File: config.mk
export PLATFORM = asap7
export DESIGN_NAME = pio_led_chaser_master_flat
export DESIGN_NICKNAME = d
export VERILOG_FILES = /design/src/rtl/pio_led_chaser_master_pkg.sv /design/src/rtl/pio_led_chaser_master_if.sv /design/src/rtl/pio_tick_div.sv /design/src/rtl/pio_led_chaser_master.sv /design/src/flat_wrapper.sv
export SDC_FILE = /design/constraint.sdc
export NUM_CORES = 1
export LEC_CHECK = 0
export ABC_AREA = 0
export ABC_CLOCK_PERIOD_IN_PS = 680
export BUFFER_PORTS_ARGS = -buffer_cell BUFx2_ASAP7_75t_R
export CAP_MARGIN = 20
export CORE_UTILIZATION = 52
export CORNER = WC
export DETAILED_ROUTE_END_ITERATION = 7
export PLACE_DENSITY = 0.91
export SYNTH_ARGS = -nofsm -noshare
export SYNTH_HDL_FRONTEND = slang
export SYNTH_HIERARCHICAL = 1
export SYNTH_MINIMUM_KEEP_SIZE = 0
export SYNTH_SLANG_ARGS = --single-unit
File: constraint.sdc
# times in ps, capacitances in fF
create_clock -name clk -period 680 [get_ports clk]
set_clock_uncertainty 10 [all_clocks]
set_input_delay 34 -clock clk [delete_from_list [all_inputs] [get_ports clk]]
set_output_delay 34 -clock clk [all_outputs]
set_load 10 [all_outputs]
File: src/rtl/pio_led_chaser_master_pkg.sv
// Shared definitions for the LED chaser Avalon-MM master: FSM states,
// PIO register word offsets and bus widths.
package pio_led_chaser_master_pkg;

  localparam int AVM_DW = 32;
  localparam int AVM_AW = 3;

  localparam logic [AVM_AW-1:0] PIO_DATA   = 3'd0;
  localparam logic [AVM_AW-1:0] PIO_DIR    = 3'd1;
  localparam logic [AVM_AW-1:0] PIO_OUTSET = 3'd4;
  localparam logic [AVM_AW-1:0] PIO_OUTCLR = 3'd5;

  typedef enum logic [2:0] {
    INIT_DIR   = 3'd0,
    WAIT_TICK  = 3'd1,
    WR_DATA    = 3'd2,
    RD_ADDR    = 3'd3,
    RD_CAPTURE = 3'd4
  } state_e;

endpackage

File: src/rtl/pio_led_chaser_master_if.sv
// Avalon-MM bus between the chaser master and a PIO slave.
interface pio_led_chaser_master_if import pio_led_chaser_master_pkg::*; ();

  // Handshake: a transfer completes on a rising clk edge where chipselect=1 and
  // waitrequest=0; the master holds address/write_n/writedata stable until then.
  // For a read, readdata is valid exactly one cycle after the completing edge.
  logic [AVM_AW-1:0] avm_address;
  logic              avm_chipselect;
  logic              avm_write_n;
  logic [AVM_DW-1:0] avm_writedata;
  logic [AVM_DW-1:0] avm_readdata;
  logic              avm_waitrequest;

  modport master (
    output avm_address, avm_chipselect, avm_write_n, avm_writedata,
    input  avm_readdata, avm_waitrequest
  );

  modport slave (
    input  avm_address, avm_chipselect, avm_write_n, avm_writedata,
    output avm_readdata, avm_waitrequest
  );

endinterface

File: src/rtl/pio_tick_div.sv
// Step-rate divider: counts 0..TICK_DIV-1, pulses tick at terminal count,
// and is forced back to 0 while hold is high.
module pio_tick_div #(
  parameter int TICK_DIV = 50_000_000
) (
  input  logic clk,
  input  logic reset_n,
  input  logic hold,
  output logic tick
);

  localparam int CW = (TICK_DIV > 2) ? $clog2(TICK_DIV) : 1;
  localparam logic [CW-1:0] TC = CW'(TICK_DIV - 1);

  logic [CW-1:0] count_q, count_d;

  always_comb begin
    tick    = 1'b0;
    count_d = count_q;
    if (hold) begin
      count_d = '0;
    end else if (count_q == TC) begin
      tick    = 1'b1;
      count_d = '0;
    end else begin
      count_d = count_q + 1'b1;
    end
  end

  always_ff @(posedge clk or negedge reset_n) begin
    if (!reset_n) count_q <= '0;
    else          count_q <= count_d;
  end

endmodule

File: src/rtl/pio_led_chaser_master.sv
// Avalon-MM master that sets a PIO to output, then writes a rotating LED
// pattern once per tick and reads it back to flag mismatches.
module pio_led_chaser_master import pio_led_chaser_master_pkg::*; #(
  parameter int               TICK_DIV = 50_000_000,
  parameter int               LED_W    = 4,
  parameter logic [LED_W-1:0] INIT_PAT = LED_W'(1)
) (
  input  logic                    clk,
  input  logic                    reset_n,
  input  logic                    enable,
  pio_led_chaser_master_if.master avm,
  output logic [LED_W-1:0]        pattern,
  output logic                    mismatch,
  output logic                    busy,
  output state_e                  state_dbg
);

  state_e              state_q, state_d;
  logic                cs_q, cs_d;
  logic                wr_n_q, wr_n_d;
  logic [AVM_AW-1:0]   addr_q, addr_d;
  logic [AVM_DW-1:0]   wdata_q, wdata_d;
  logic [LED_W-1:0]    pattern_q, pattern_d, next_pat;
  logic                mism_q, mism_d;
  logic                accept, tick, hold, cap_err;
  logic                unused_readdata;

  // A zero pattern only exists before the first data write.
  assign next_pat = (pattern_q == '0) ? INIT_PAT
                                      : {pattern_q[LED_W-2:0], pattern_q[LED_W-1]};
  assign accept   = cs_q & ~avm.avm_waitrequest;
  assign hold     = (state_q != WAIT_TICK) | ~enable;
  assign cap_err  = (state_q == RD_CAPTURE) &&
                    (avm.avm_readdata[LED_W-1:0] != pattern_q);
  assign unused_readdata = ^avm.avm_readdata[AVM_DW-1:LED_W];

  pio_tick_div #(.TICK_DIV(TICK_DIV)) u_tick (
    .clk     (clk),
    .reset_n (reset_n),
    .hold    (hold),
    .tick    (tick)
  );

  always_comb begin
    state_d   = state_q;
    pattern_d = pattern_q;
    mism_d    = mism_q | cap_err;
    case (state_q)
      INIT_DIR:   if (accept) state_d = WR_DATA;
      WR_DATA: begin
        if (accept) begin
          pattern_d = wdata_q[LED_W-1:0];
          state_d   = RD_ADDR;
        end
      end
      RD_ADDR:    if (accept) state_d = RD_CAPTURE;
      RD_CAPTURE: state_d = WAIT_TICK;
      WAIT_TICK:  if (tick) state_d = WR_DATA;
      default:    state_d = INIT_DIR;
    endcase

    // Bus outputs are registered from the next state, so a stalled state
    // keeps every request field unchanged.
    cs_d    = 1'b0;
    wr_n_d  = 1'b1;
    addr_d  = PIO_DATA;
    wdata_d = '0;
    case (state_d)
      INIT_DIR: begin
        cs_d                 = 1'b1;
        wr_n_d               = 1'b0;
        addr_d               = PIO_DIR;
        wdata_d[LED_W-1:0]   = '1;
      end
      WR_DATA: begin
        cs_d                 = 1'b1;
        wr_n_d               = 1'b0;
        wdata_d[LED_W-1:0]   = next_pat;
      end
      RD_ADDR: begin
        cs_d                 = 1'b1;
      end
      default: ;
    endcase
  end

  always_ff @(posedge clk or negedge reset_n) begin
    if (!reset_n) begin
      state_q   <= INIT_DIR;
      cs_q      <= 1'b0;
      wr_n_q    <= 1'b1;
      addr_q    <= '0;
      wdata_q   <= '0;
      pattern_q <= '0;
      mism_q    <= 1'b0;
    end else begin
      state_q   <= state_d;
      cs_q      <= cs_d;
      wr_n_q    <= wr_n_d;
      addr_q    <= addr_d;
      wdata_q   <= wdata_d;
      pattern_q <= pattern_d;
      mism_q    <= mism_d;
    end
  end

  assign avm.avm_chipselect = cs_q;
  assign avm.avm_write_n    = wr_n_q;
  assign avm.avm_address    = addr_q;
  assign avm.avm_writedata  = wdata_q;

  assign pattern   = pattern_q;
  assign mismatch  = mism_q | cap_err;
  assign busy      = cs_q;
  assign state_dbg = state_q;

endmodule
File: src/flat_wrapper.sv
// flat-port wrapper written by rule: the top's interface ports become plain ports
module pio_led_chaser_master_flat import pio_led_chaser_master_pkg::*;
#(
  parameter int               TICK_DIV = 50_000_000,
  parameter int               LED_W    = 4,
  parameter logic [LED_W-1:0] INIT_PAT = LED_W'(1)
)
  (clk, reset_n, enable, pattern, mismatch, busy, state_dbg, avm_avm_address, avm_avm_chipselect, avm_avm_write_n, avm_avm_writedata, avm_avm_readdata, avm_avm_waitrequest);
  pio_led_chaser_master_if avm_i ();
  input  logic clk;
  input  logic reset_n;
  input  logic enable;
  output logic [LED_W-1:0] pattern;
  output logic mismatch;
  output logic busy;
  output state_e state_dbg;
  output wire logic [$bits(avm_i.avm_address)-1:0] avm_avm_address;
  output wire logic [$bits(avm_i.avm_chipselect)-1:0] avm_avm_chipselect;
  output wire logic [$bits(avm_i.avm_write_n)-1:0] avm_avm_write_n;
  output wire logic [$bits(avm_i.avm_writedata)-1:0] avm_avm_writedata;
  input wire logic [$bits(avm_i.avm_readdata)-1:0] avm_avm_readdata;
  input wire logic [$bits(avm_i.avm_waitrequest)-1:0] avm_avm_waitrequest;
  assign avm_avm_address = avm_i.avm_address;
  assign avm_avm_chipselect = avm_i.avm_chipselect;
  assign avm_avm_write_n = avm_i.avm_write_n;
  assign avm_avm_writedata = avm_i.avm_writedata;
  assign avm_i.avm_readdata = avm_avm_readdata;
  assign avm_i.avm_waitrequest = avm_avm_waitrequest;
  pio_led_chaser_master #(.TICK_DIV(TICK_DIV), .LED_W(LED_W), .INIT_PAT(INIT_PAT)) u_core (.clk(clk), .reset_n(reset_n), .enable(enable), .avm(avm_i), .pattern(pattern), .mismatch(mismatch), .busy(busy), .state_dbg(state_dbg));
endmodule
==> results of run 1 <==
## worst max path at each step
stage | start | endpoint
2_1_floorplan | u_core/u_tick/count_q[0] | u_core/avm.avm_writedata[2]
3_3_place_gp | u_core/u_tick/count_q[0] | u_core/avm.avm_writedata[0]
3_5_place_dp | u_core/u_tick/count_q[0] | u_core/avm.avm_writedata[3]
4_1_cts | u_core/u_tick/count_q[0] | u_core/avm.avm_writedata[1]
5_1_grt | u_core/u_tick/count_q[0] | u_core/avm.avm_writedata[1]
6_report | u_core/u_tick/count_q[0] | u_core/avm.avm_writedata[1]
## metal layers
layer | wire (µm) | share of wire | GRT usage
M2 | 159 | 0.30 | 0.1423
M3 | 270 | 0.51 | 0.1345
M4 | 66 | 0.12 | 0.02067
M5 | 35 | 0.066 | 0.03531
M6 | 0 | 0 | 0
M7 | 0 | 0 | 0
## critical path, cell delays in order (launching register included)
cell	delay, ps
DFFASRHQNx1	128
OR5x1	107
OR3x1	59
OR4x1	62
NOR2x1	28
INVx1	17
AND3x1	27
OR3x1	76
AOI21x1	29
## layout make-up
| cell class | instances | share of cell area |
|---|---|---|
| Timing Repair Buffer | 30 | 0.05943 |
| Tie cell | 71 | 0.08439 |
| Tap cell | 56 | 0.04437 |
| Multi-Input combinational cell | 126 | 0.3435 |
| Inverter | 21 | 0.02734 |
| Sequential cell | 41 | 0.4223 |
| Clock buffer | 7 | 0.01664 |
| Clock inverter | 1 | 0.001981 |
## registers in the layout, indices dropped and copies added, names as in the netlist
signal,count
u_core/u_tick/count_q,26
u_core/avm.avm_chipselect,1
u_core/state_dbg,3
u_core/pattern,4
u_core/avm.avm_address,1
u_core/avm.avm_writedata,4
u_core/mism_q,1
u_core/avm.avm_write_n,1
## what timing repair did
action                    4_1_cts  5_1_grt
hold endpoints to repair       19        2
setup buffers                   0        0
hold buffers                    3        2
## per-stage QoR
| step | total power, mW | cell area (µm²) | hold WS [ps] |
|---|---|---|---|
| 2_1_floorplan | 0.1642 | 35.49 | -18.84 |
| 3_3_place_gp | 0.1721 | 35.75 | 50.34 |
| 3_5_place_dp | 0.1732 | 35.75 | 51.23 |
| 4_1_cts | 0.2014 | 36.65 | 0.6548 |
| 5_1_grt | 0.2076 | 36.80 | 23.09 |
| 6_report | 0.2013 | 36.80 | 24.42 |
## power groups by stage
| stage | Sequential, mW | Combinational [mW] | Clock (mW) |
|---|---|---|---|
| global placement | 0.0659 | 0.106 | 0 |
| global route | 0.0657 | 0.111 | 0.0310 |
| detailed placement | 0.0662 | 0.107 | 0 |
| finish | 0.0648 | 0.107 | 0.0290 |
| floorplan | 0.0646 | 0.0996 | 0 |
| CTS | 0.0648 | 0.107 | 0.0292 |
## logic make-up (layout without fill, tap and decap cells)
group,count (synthesis),after routing,share of synthesized area
simple gates,91,91,0.2561
flops,41,41,0.4780
compound gates,26,26,0.08834
other cells,3,71,0.004036
buf+inv,61,59,0.1291
xor+xnor,9,9,0.04439
## layout by cell type (no fill, tap or decap), drive strengths merged
cell type	Yosys	routed
DFFASRHQN	41	41
TIEHI	2	41
BUF	40	37
TIELO	1	30
AND3	22	22
INV	21	22
NAND2	19	19
OR3	13	13
OR4	10	10
OAI21	9	9
OR2	8	8
AND2	7	7
XNOR2	6	6
OR5	6	6
OA21	5	5
NOR2	5	5
AOI21	5	5
OA211	4	4
AO21	3	3
XOR2	3	3
AND4	1	1
==> metrics.cfg, run 1 <==
[cts]
clk_pin_slew_ps = 59
clock_latency_ps = 80
cts_inserted_buffers = 5
clockBufferDepth = 2
cts_sinks = 41
postCtsResizedCells = 0
ctsHtreeMaxLevel = 2
clockRootBuffer = BUFx2
cts_tree = done

[floorplan]
die_w_um = 9.907
core_area_um2 = 59.19
die_area_um2 = 98.15
initial_utilization = 0.5493
num_io_pins = 82
chipHeight_um = 9.907
fp-row-count = 28

[power]
vdd_ir_drop_max_v = 0.001440
netSwitchingFraction = 0.5100
pwr-share-seq = 0.322
clockPowerShare = 0.144
leakage_nw = 312.5
p_comb_frac = 0.534
p_sw_uw = 102.6
intPower_uw = 98.31
p_per_area_nw_per_um2 = 5469

[global_route]
grt_pass1_vias = 2044
grtUsageTotal = 0.06759
grt_max_degree = 24
overflow = 0
grt_pass1_wl_um = 875

[cells_and_area]
multiInputGateArea_um2 = 12.64
n_antenna_cell = 0
n_fill_cell = 309
register_area_um2 = 15.54
utilization = 0.6217
nets = 332
layout.cells.non_filler = 353
syn_to_final_growth_pct = 13.19
drive_gt1_frac = 0.2559

[drt]
drc = 0
via_per_inst = 6.048
detail-route-antenna-nets = 0
drt_pre_antenna_iters = 4
wirelength_um = 531
via_count = 2135
drtIter0Drc = 53
drt-wirelength-per-cell_um = 1.504

[placed_design]
dp_slack_ps = 113.8
dp_cells = 340
gp_congestion = 0.5424
port_buffers = 23
dpl.hpwl_um = 406.1

[timing]
setup_viol = 0
worst-slew-pin-transition_ps = 158.3
tns_ps = 0
setup_slack_ps = 103.8
fin_crit_sh = 0.8474
rsz0062_at_grt = no
slew-limit-headroom = 0.5053
hold_violations = 0
final_max_slew_viol_count = 0
fmax_mhz = 1735
fin_crit_ps = 576.2

[worst_setup_path]
cp_data_arrival_time_ps = 614
timing.reg2reg.setup_slack_ps = 104
worstReg2RegStart = u_core/u_tick/count_q[0]
start_kind = flop
critPathKind = flop to flop
reg2reg_to = u_core/avm.avm_writedata[1]
critPathMaxFanout = 6
worst-r2r-cell-count = 8
critPathCaptureType = flop
critPathRequiredTime_ps = 718

[synth]
yosysMostFrequentCell = DFFASRHQNx1
ys_seq_area_frac = 0.4780
synth_top_area_share = 0.4780
yosys.area.top_type = DFFASRHQNx1
netlist_instances = 231
synth_cell_type_count = 27
async_flop_share = 1.000
synthTopCellsByCount = DFFASRHQNx1 (41), BUFx2 (33), AND3x1 (22)
ys_ff_latch = 41
avgSynthCellArea_um2 = 0.1407
synth_top_flop_cell = DFFASRHQNx1
synth_area_um2 = 32.51
synth.top_cells.by_area = DFFASRHQNx1 (48%), BUFx2 (7.4%), AND3x1 (5.9%)
yosysWarnings = 34

[run_status]
status = completed

[min_path]
min_path_type = input port to asynchronous set/reset pin

[run]
drv_cap = 0

No activity file was read; power rests on OpenSTA's default activity.
==> run 2: changes to the inputs <==
ABC_CLOCK_PERIOD_IN_PS = 520   (was 680)
CORE_UTILIZATION = 47   (was 52)
PLACE_DENSITY = 0.87   (was 0.91)
clock period = 520 ps   (was 680 ps; I/O delays follow)
==> run 2 against run 1 <==
The flow now finishes with violations (setup timing). Count of clock-buffer cells in the layout is 1 lower. Sequential share of layout area is 2.5 points lower. Sequential cell count stayed put. Combinational power is 39% higher. Critical endpoint is now u_core/avm.avm_writedata[0]. Largest cell class unchanged.
==> metrics.cfg, run 2 (synthesis results as in run 1) <==
[run_status]
status = finished with violations  ; was completed
violations = setup timing

[placed_design]
port_buffers = 23  ; unchanged
dpl.hpwl_um = 434.6  ; was 406.1 µm
gp_congestion = 0.5384  ; was 0.5424
placed_cell_area_um2 = 37.76  ; was 35.75 µm²

[timing]
hold_violations = 0  ; unchanged
rsz0062_at_grt = yes  ; was no
tns_ps = -8.403  ; was 0 ps
fmax_mhz = 1911  ; was 1735 MHz
setup_slack_ps = -3.154  ; was 103.8 ps
slew-limit-headroom = 0.5024  ; was 0.5053
final_max_slew_viol_count = 0  ; unchanged
fin_crit_ps = 523.2  ; was 576.2 ps
setup_viol = 5  ; was 0
worst-slew-pin-transition_ps = 159.2  ; was 158.3 ps
fin_crit_sh = 1.006  ; was 0.8474

[cells_and_area]
syn_to_final_growth_pct = 20.32  ; was 13.19%
final_cell_mix = BUFx2 (62), DFFASRHQNx1 (41), TIEHIx1 (41)  ; was DFFASRHQNx1 (41), TIEHIx1 (41), BUFx2 (36)
nets = 362  ; was 332
final_cell_area_um2 = 39.12  ; was 36.80 µm²
multiInputGateArea_um2 = 12.66  ; was 12.64 µm²
n_antenna_cell = 0  ; unchanged
largest_reg_flops = 26  ; unchanged
drive_gt1_frac = 0.3252  ; was 0.2559
final_common_cell = BUFx2
register_area_um2 = 15.54  ; unchanged
largest-register = u_core/u_tick/count_q  ; unchanged
n_fill_cell = 351  ; was 309

[floorplan]
die_area_um2 = 106.4  ; was 98.15 µm²
fp-row-count = 30  ; was 28
chipHeight_um = 10.32  ; was 9.907 µm
num_io_pins = 82  ; unchanged
core_area_um2 = 66.92  ; was 59.19 µm²
initial_utilization = 0.4858  ; was 0.5493
die_w_um = 10.32  ; was 9.907 µm

[power]
p_per_area_nw_per_um2 = 6850  ; was 5469 nW/µm²
vdd_ir_drop_max_v = 0.001770  ; was 0.001440 V
leakage_nw = 361.1  ; was 312.5 nW
pwr-share-seq = 0.306  ; was 0.322
netSwitchingFraction = 0.5077  ; was 0.5100
p_comb_frac = 0.555  ; was 0.534
clockPowerShare = 0.139  ; was 0.144
p_sw_uw = 136.0  ; was 102.6 µW
intPower_uw = 131.5  ; was 98.31 µW

[cts]
cts_sinks = 41  ; unchanged
clock_latency_ps = 80  ; about the same
clk_pin_slew_ps = 57  ; was 59 ps
clockRootBuffer = BUFx2  ; unchanged
cts_tree = done  ; unchanged
ctsHtreeMaxLevel = 2  ; unchanged
cts_inserted_buffers = 5  ; unchanged
clockBufferDepth = 2  ; unchanged

[worst_setup_path]
worst-r2r-cell-count = 8  ; unchanged
critPathKind = flop to flop  ; unchanged
critPathMaxFanout = 6  ; unchanged
critPathRequiredTime_ps = 561  ; was 718 ps
critPathCaptureType = flop  ; unchanged
timing.reg2reg.setup_slack_ps = -3  ; was 104 ps
worstReg2RegStart = u_core/u_tick/count_q[20]  ; was u_core/u_tick/count_q[0]
reg2reg_to = u_core/avm.avm_writedata[0]  ; was u_core/avm.avm_writedata[1]
cp_data_arrival_time_ps = 564  ; was 614 ps
start_kind = flop  ; unchanged

[global_route]
grt_pass1_vias = 2148  ; was 2044
overflow = 0  ; unchanged
grt_max_degree = 25  ; was 24
grt_pass1_wl_um = 929  ; was 875 µm
grtUsageTotal = 0.06623  ; was 0.06759

[drt]
drc = 0  ; unchanged
drt_pre_antenna_iters = 4  ; unchanged
drt-wirelength-per-cell_um = 1.459  ; was 1.504 µm
wirelength_um = 563  ; was 531 µm
via_per_inst = 5.886  ; was 6.048
detail-route-antenna-nets = 0  ; unchanged
via_count = 2272  ; was 2135
drtIter0Drc = 44  ; was 53

[run]
drv_cap = 0  ; unchanged

[min_path]
min_path_type = input port to asynchronous set/reset pin  ; unchanged

run 2: area by class of cell:
type	count	area share
sequential	41	0.3973
timing repair buffer	60	0.1129
multi-input combinational	126	0.3235
clock buffer	6	0.01454
inverter	21	0.02572
clock inverter	1	0.001864
tie	71	0.07939
tap	60	0.04473
run 2: what timing repair did:
action	in CTS	in global routing
resized for setup	2	2
hold buffers	5	0
endpoints found under the setup margin	7	9
setup buffers	1	3
hold endpoints to repair	25	0
pin swaps	3	4
run 2: power groups by stage:
stage	sequential, mW	clock, mW	combinational (mW)
floorplan	0.0844	0	0.130
global placement	0.0833	0	0.146
detailed placement	0.0838	0	0.147
CTS	0.0821	0.0379	0.148
global route	0.0830	0.0397	0.153
finish	0.0820	0.0372	0.149
run 2: worst max-delay path: stages (launching register included):
cell,delay (ps)
DFFASRHQNx1,104
OR4x1,67
OR5x1,77
OR4x1,66
NOR2x1,25
INVx1,16
AND3x1,28
OR3x2,73
AOI21x1,27
run 2: per-layer routing:
metal / GRT usage / routed length (µm)
M6: 0 / 0
M4: 0.02433 / 59
M5: 0.03115 / 31
M2: 0.1340 / 190
M7: 0 / 0
M3: 0.1343 / 282
run 2: worst max path at each step:
stage          slack [ps]                           to                       from
2_1_floorplan         -39  u_core/avm.avm_writedata[2]   u_core/u_tick/count_q[1]
3_3_place_gp            1  u_core/avm.avm_writedata[0]  u_core/u_tick/count_q[20]
3_5_place_dp           -4  u_core/avm.avm_writedata[0]  u_core/u_tick/count_q[20]
4_1_cts               0.6  u_core/avm.avm_writedata[0]  u_core/u_tick/count_q[20]
5_1_grt               -14  u_core/avm.avm_writedata[0]  u_core/u_tick/count_q[20]
6_report               -3  u_core/avm.avm_writedata[0]  u_core/u_tick/count_q[20]
run 2: per-stage QoR:
step / worst slack, ps / utilization / std cells / hold slack [ps] / power [mW]
floorplan: -39.46 / - / 299 / -26.84 / 0.2146
global placement: 1.324 / 0.5643 / 370 / 53.53 / 0.2289
detailed placement: -3.981 / 0.5643 / 370 / 53.13 / 0.2308
CTS: 0.6389 / 0.5808 / 383 / 10.22 / 0.2681
global route: -13.77 / 0.5845 / 386 / 11.58 / 0.2758
finish: -3.154 / 0.5845 / 386 / 11.55 / 0.2680
==> run 3: changes to the inputs <==
CORE_MARGIN = 1   (was default)
CORE_UTILIZATION = 48   (was 47)
CTS_BUF_LIST = BUFx8_ASAP7_75t_R   (was default)
PLACE_DENSITY = 0.88   (was 0.87)
==> run 3 against run 2 <==
The flow still finishes with violations (setup timing). Sequential cell count is the same. Combinational power barely moved. Sequential share of layout area is essentially flat. Largest power group unchanged. Hold slack got worse by 9.9 ps. Largest cell class unchanged. Highest routed layer unchanged. Critical path type unchanged. Total power grew 7.8%. Cell count down 1.6%. First-iteration DRC count down 11%. Count of clock-buffer cells in the layout unchanged. Core utilization up 0.82 points. Maximum frequency is 0.24% higher.
==> metrics.cfg, run 3 (synthesis results as in run 1) <==
[timing]
fmax_mhz = 1916  ; was 1911 MHz
worst-slew-pin-transition_ps = 175.9  ; was 159.2 ps
slew-limit-headroom = 0.4502  ; was 0.5024
rsz0062_at_grt = yes  ; unchanged
whs_ps = 1.631  ; was 11.55 ps
hold_violations = 0  ; unchanged
fin_crit_sh = 1.004  ; was 1.006
setup_viol = 2  ; was 5
tns_ps = -2.209  ; was -8.403 ps
fin_crit_ps = 521.9  ; was 523.2 ps
final_max_slew_viol_count = 0  ; unchanged
setup_slack_ps = -1.911  ; was -3.154 ps

[global_route]
grt_max_degree = 27  ; was 25
grt_pass1_vias = 2160  ; was 2148
overflow = 0  ; unchanged
grt_pass1_wl_um = 922  ; was 929 µm
grtUsageTotal = 0.06995  ; was 0.06623

[cells_and_area]
n_antenna_cell = 0  ; unchanged
final_cell_mix = BUFx2 (52), DFFASRHQNx1 (41), TIEHIx1 (41)  ; was BUFx2 (62), DFFASRHQNx1 (41), TIEHIx1 (41)
drive_gt1_frac = 0.3125  ; was 0.3252
largest_reg_flops = 26  ; unchanged
largest-register = u_core/u_tick/count_q  ; unchanged
syn_to_final_growth_pct = 20.41  ; was 20.32%
final_common_cell = BUFx2  ; unchanged
nets = 355  ; was 362

[cts]
cts_inserted_buffers = 5  ; unchanged
clk_pin_slew_ps = 25  ; was 57 ps
clock_latency_ps = 69  ; was 80 ps
clockBufferDepth = 2  ; unchanged
clockRootBuffer = BUFx8  ; was BUFx2
ctsHtreeMaxLevel = 2  ; unchanged
cts_sinks = 41  ; unchanged
cts_tree = done  ; unchanged

[run_status]
status = finished with violations  ; unchanged
violations = setup timing  ; unchanged

[drt]
drc = 0  ; unchanged
via_count = 2235  ; was 2272
drt-wirelength-per-cell_um = 1.513  ; was 1.459 µm
drt_pre_antenna_iters = 3  ; was 4
drtIter0Drc = 39  ; was 44
wirelength_um = 575  ; was 563 µm
via_per_inst = 5.882  ; was 5.886
detail-route-antenna-nets = 0  ; unchanged

[floorplan]
num_io_pins = 82  ; unchanged
die_w_um = 10.23  ; was 10.32 µm
fp-row-count = 30  ; unchanged
chipHeight_um = 10.23  ; was 10.32 µm
die_area_um2 = 104.7  ; was 106.4 µm²
initial_utilization = 0.4923  ; was 0.4858
core_area_um2 = 66.05  ; was 66.92 µm²

[min_path]
min_path_type = input port to asynchronous set/reset pin  ; unchanged

[power]
vdd_ir_drop_max_v = 0.002605  ; was 0.001770 V
p_per_area_nw_per_um2 = 7378  ; was 6850 nW/µm²
power.total_uw = 288.8  ; was 268.0 µW
leakage_nw = 362.7  ; was 361.1 nW

[placed_design]
gp_congestion = 0.5234  ; was 0.5384
dpl.hpwl_um = 440.8  ; was 434.6 µm
port_buffers = 23  ; unchanged

[worst_setup_path]
critPathRequiredTime_ps = 546  ; was 561 ps
cp_data_arrival_time_ps = 548  ; was 564 ps
critPathMaxFanout = 6  ; unchanged
critPathKind = flop to flop  ; unchanged
start_kind = flop  ; unchanged
critPathCaptureType = flop  ; unchanged

[run]
drv_cap = 0  ; unchanged

run 3: cell count changes in the layout (fill, tap and decap cells not counted):
cell,previous run,this run
INVx4,1,2
BUFx10,1,0
BUFx8,0,6
BUFx3,3,1
BUFx2,62,52
run 3: where the power goes:
part	switching, mW	internal (mW)	leakage, nW
Combinational	0.101	0.0467	257
Sequential	0.0124	0.0710	83.1
Clock	0.0249	0.0320	22.3
Total	0.139	0.150	363
run 3: final timing paths:
| path | depth (start not counted) | startpoint | slack (ps) | to |
|---|---|---|---|---|
| hold reg to reg | 2 | u_core/mism_q | 90 | u_core/mism_q |
| setup reg to reg | 8 | u_core/u_tick/count_q[20] | -2 | u_core/avm.avm_writedata[1] |
| hold / removal | 2 | reset_n | 2 | u_core/avm.avm_address[0] |
| max in group asynchronous | 3 | reset_n | 355 | u_core/avm.avm_chipselect |
| min in group clk | 4 | avm_avm_waitrequest | 16 | u_core/state_dbg[2] |
| setup / recovery | 8 | u_core/u_tick/count_q[20] | -2 | u_core/avm.avm_writedata[1] |
run 3: area by class of cell:
cell class,instances,area [µm²]
clock inverter,2,0.1604
fill,352,26.90
timing repair buffer,53,3.878
tie,71,3.106
tap,60,1.750
sequential,41,15.54
clock buffer,6,1.050
multi-input combinational,126,12.66
inverter,21,1.006
run 3: repair_timing:
item | in CTS | in global routing
setup buffers | 1 | 1
pin swaps | 4 | 4
hold endpoints to repair | 25 | 0
endpoints found under the setup margin | 7 | 7
hold buffers | 2 | 0
resized for setup | 2 | 0
run 3: per-layer routing:
metal	track usage	wire length, µm
M7	0	0
M6	0	0
M5	0.04087	39
M4	0.02244	62
M3	0.1417	288
M2	0.1389	185
run 3: through the flow:
step	util	setup slack [ps]	cells	cell area (µm²)
final	0.5927	-1.911	380	39.15
after floorplan	-	-39.46	299	35.49
after global placement	0.5695	-13.39	368	37.62
after CTS	0.5916	-1.905	379	39.07
after detailed placement	0.5695	-22.60	368	37.62
after global routing	0.5927	-13.38	380	39.15
run 3: worst max-delay path: stages, from the launching register on:
cell and delay, ps:
DFFASRHQNx1 94, OR4x1 70, OR5x1 75, OR4x1 67
NOR2x1 26, INVx1 16, AND3x1 27, OR3x2 75
AOI21x1 28
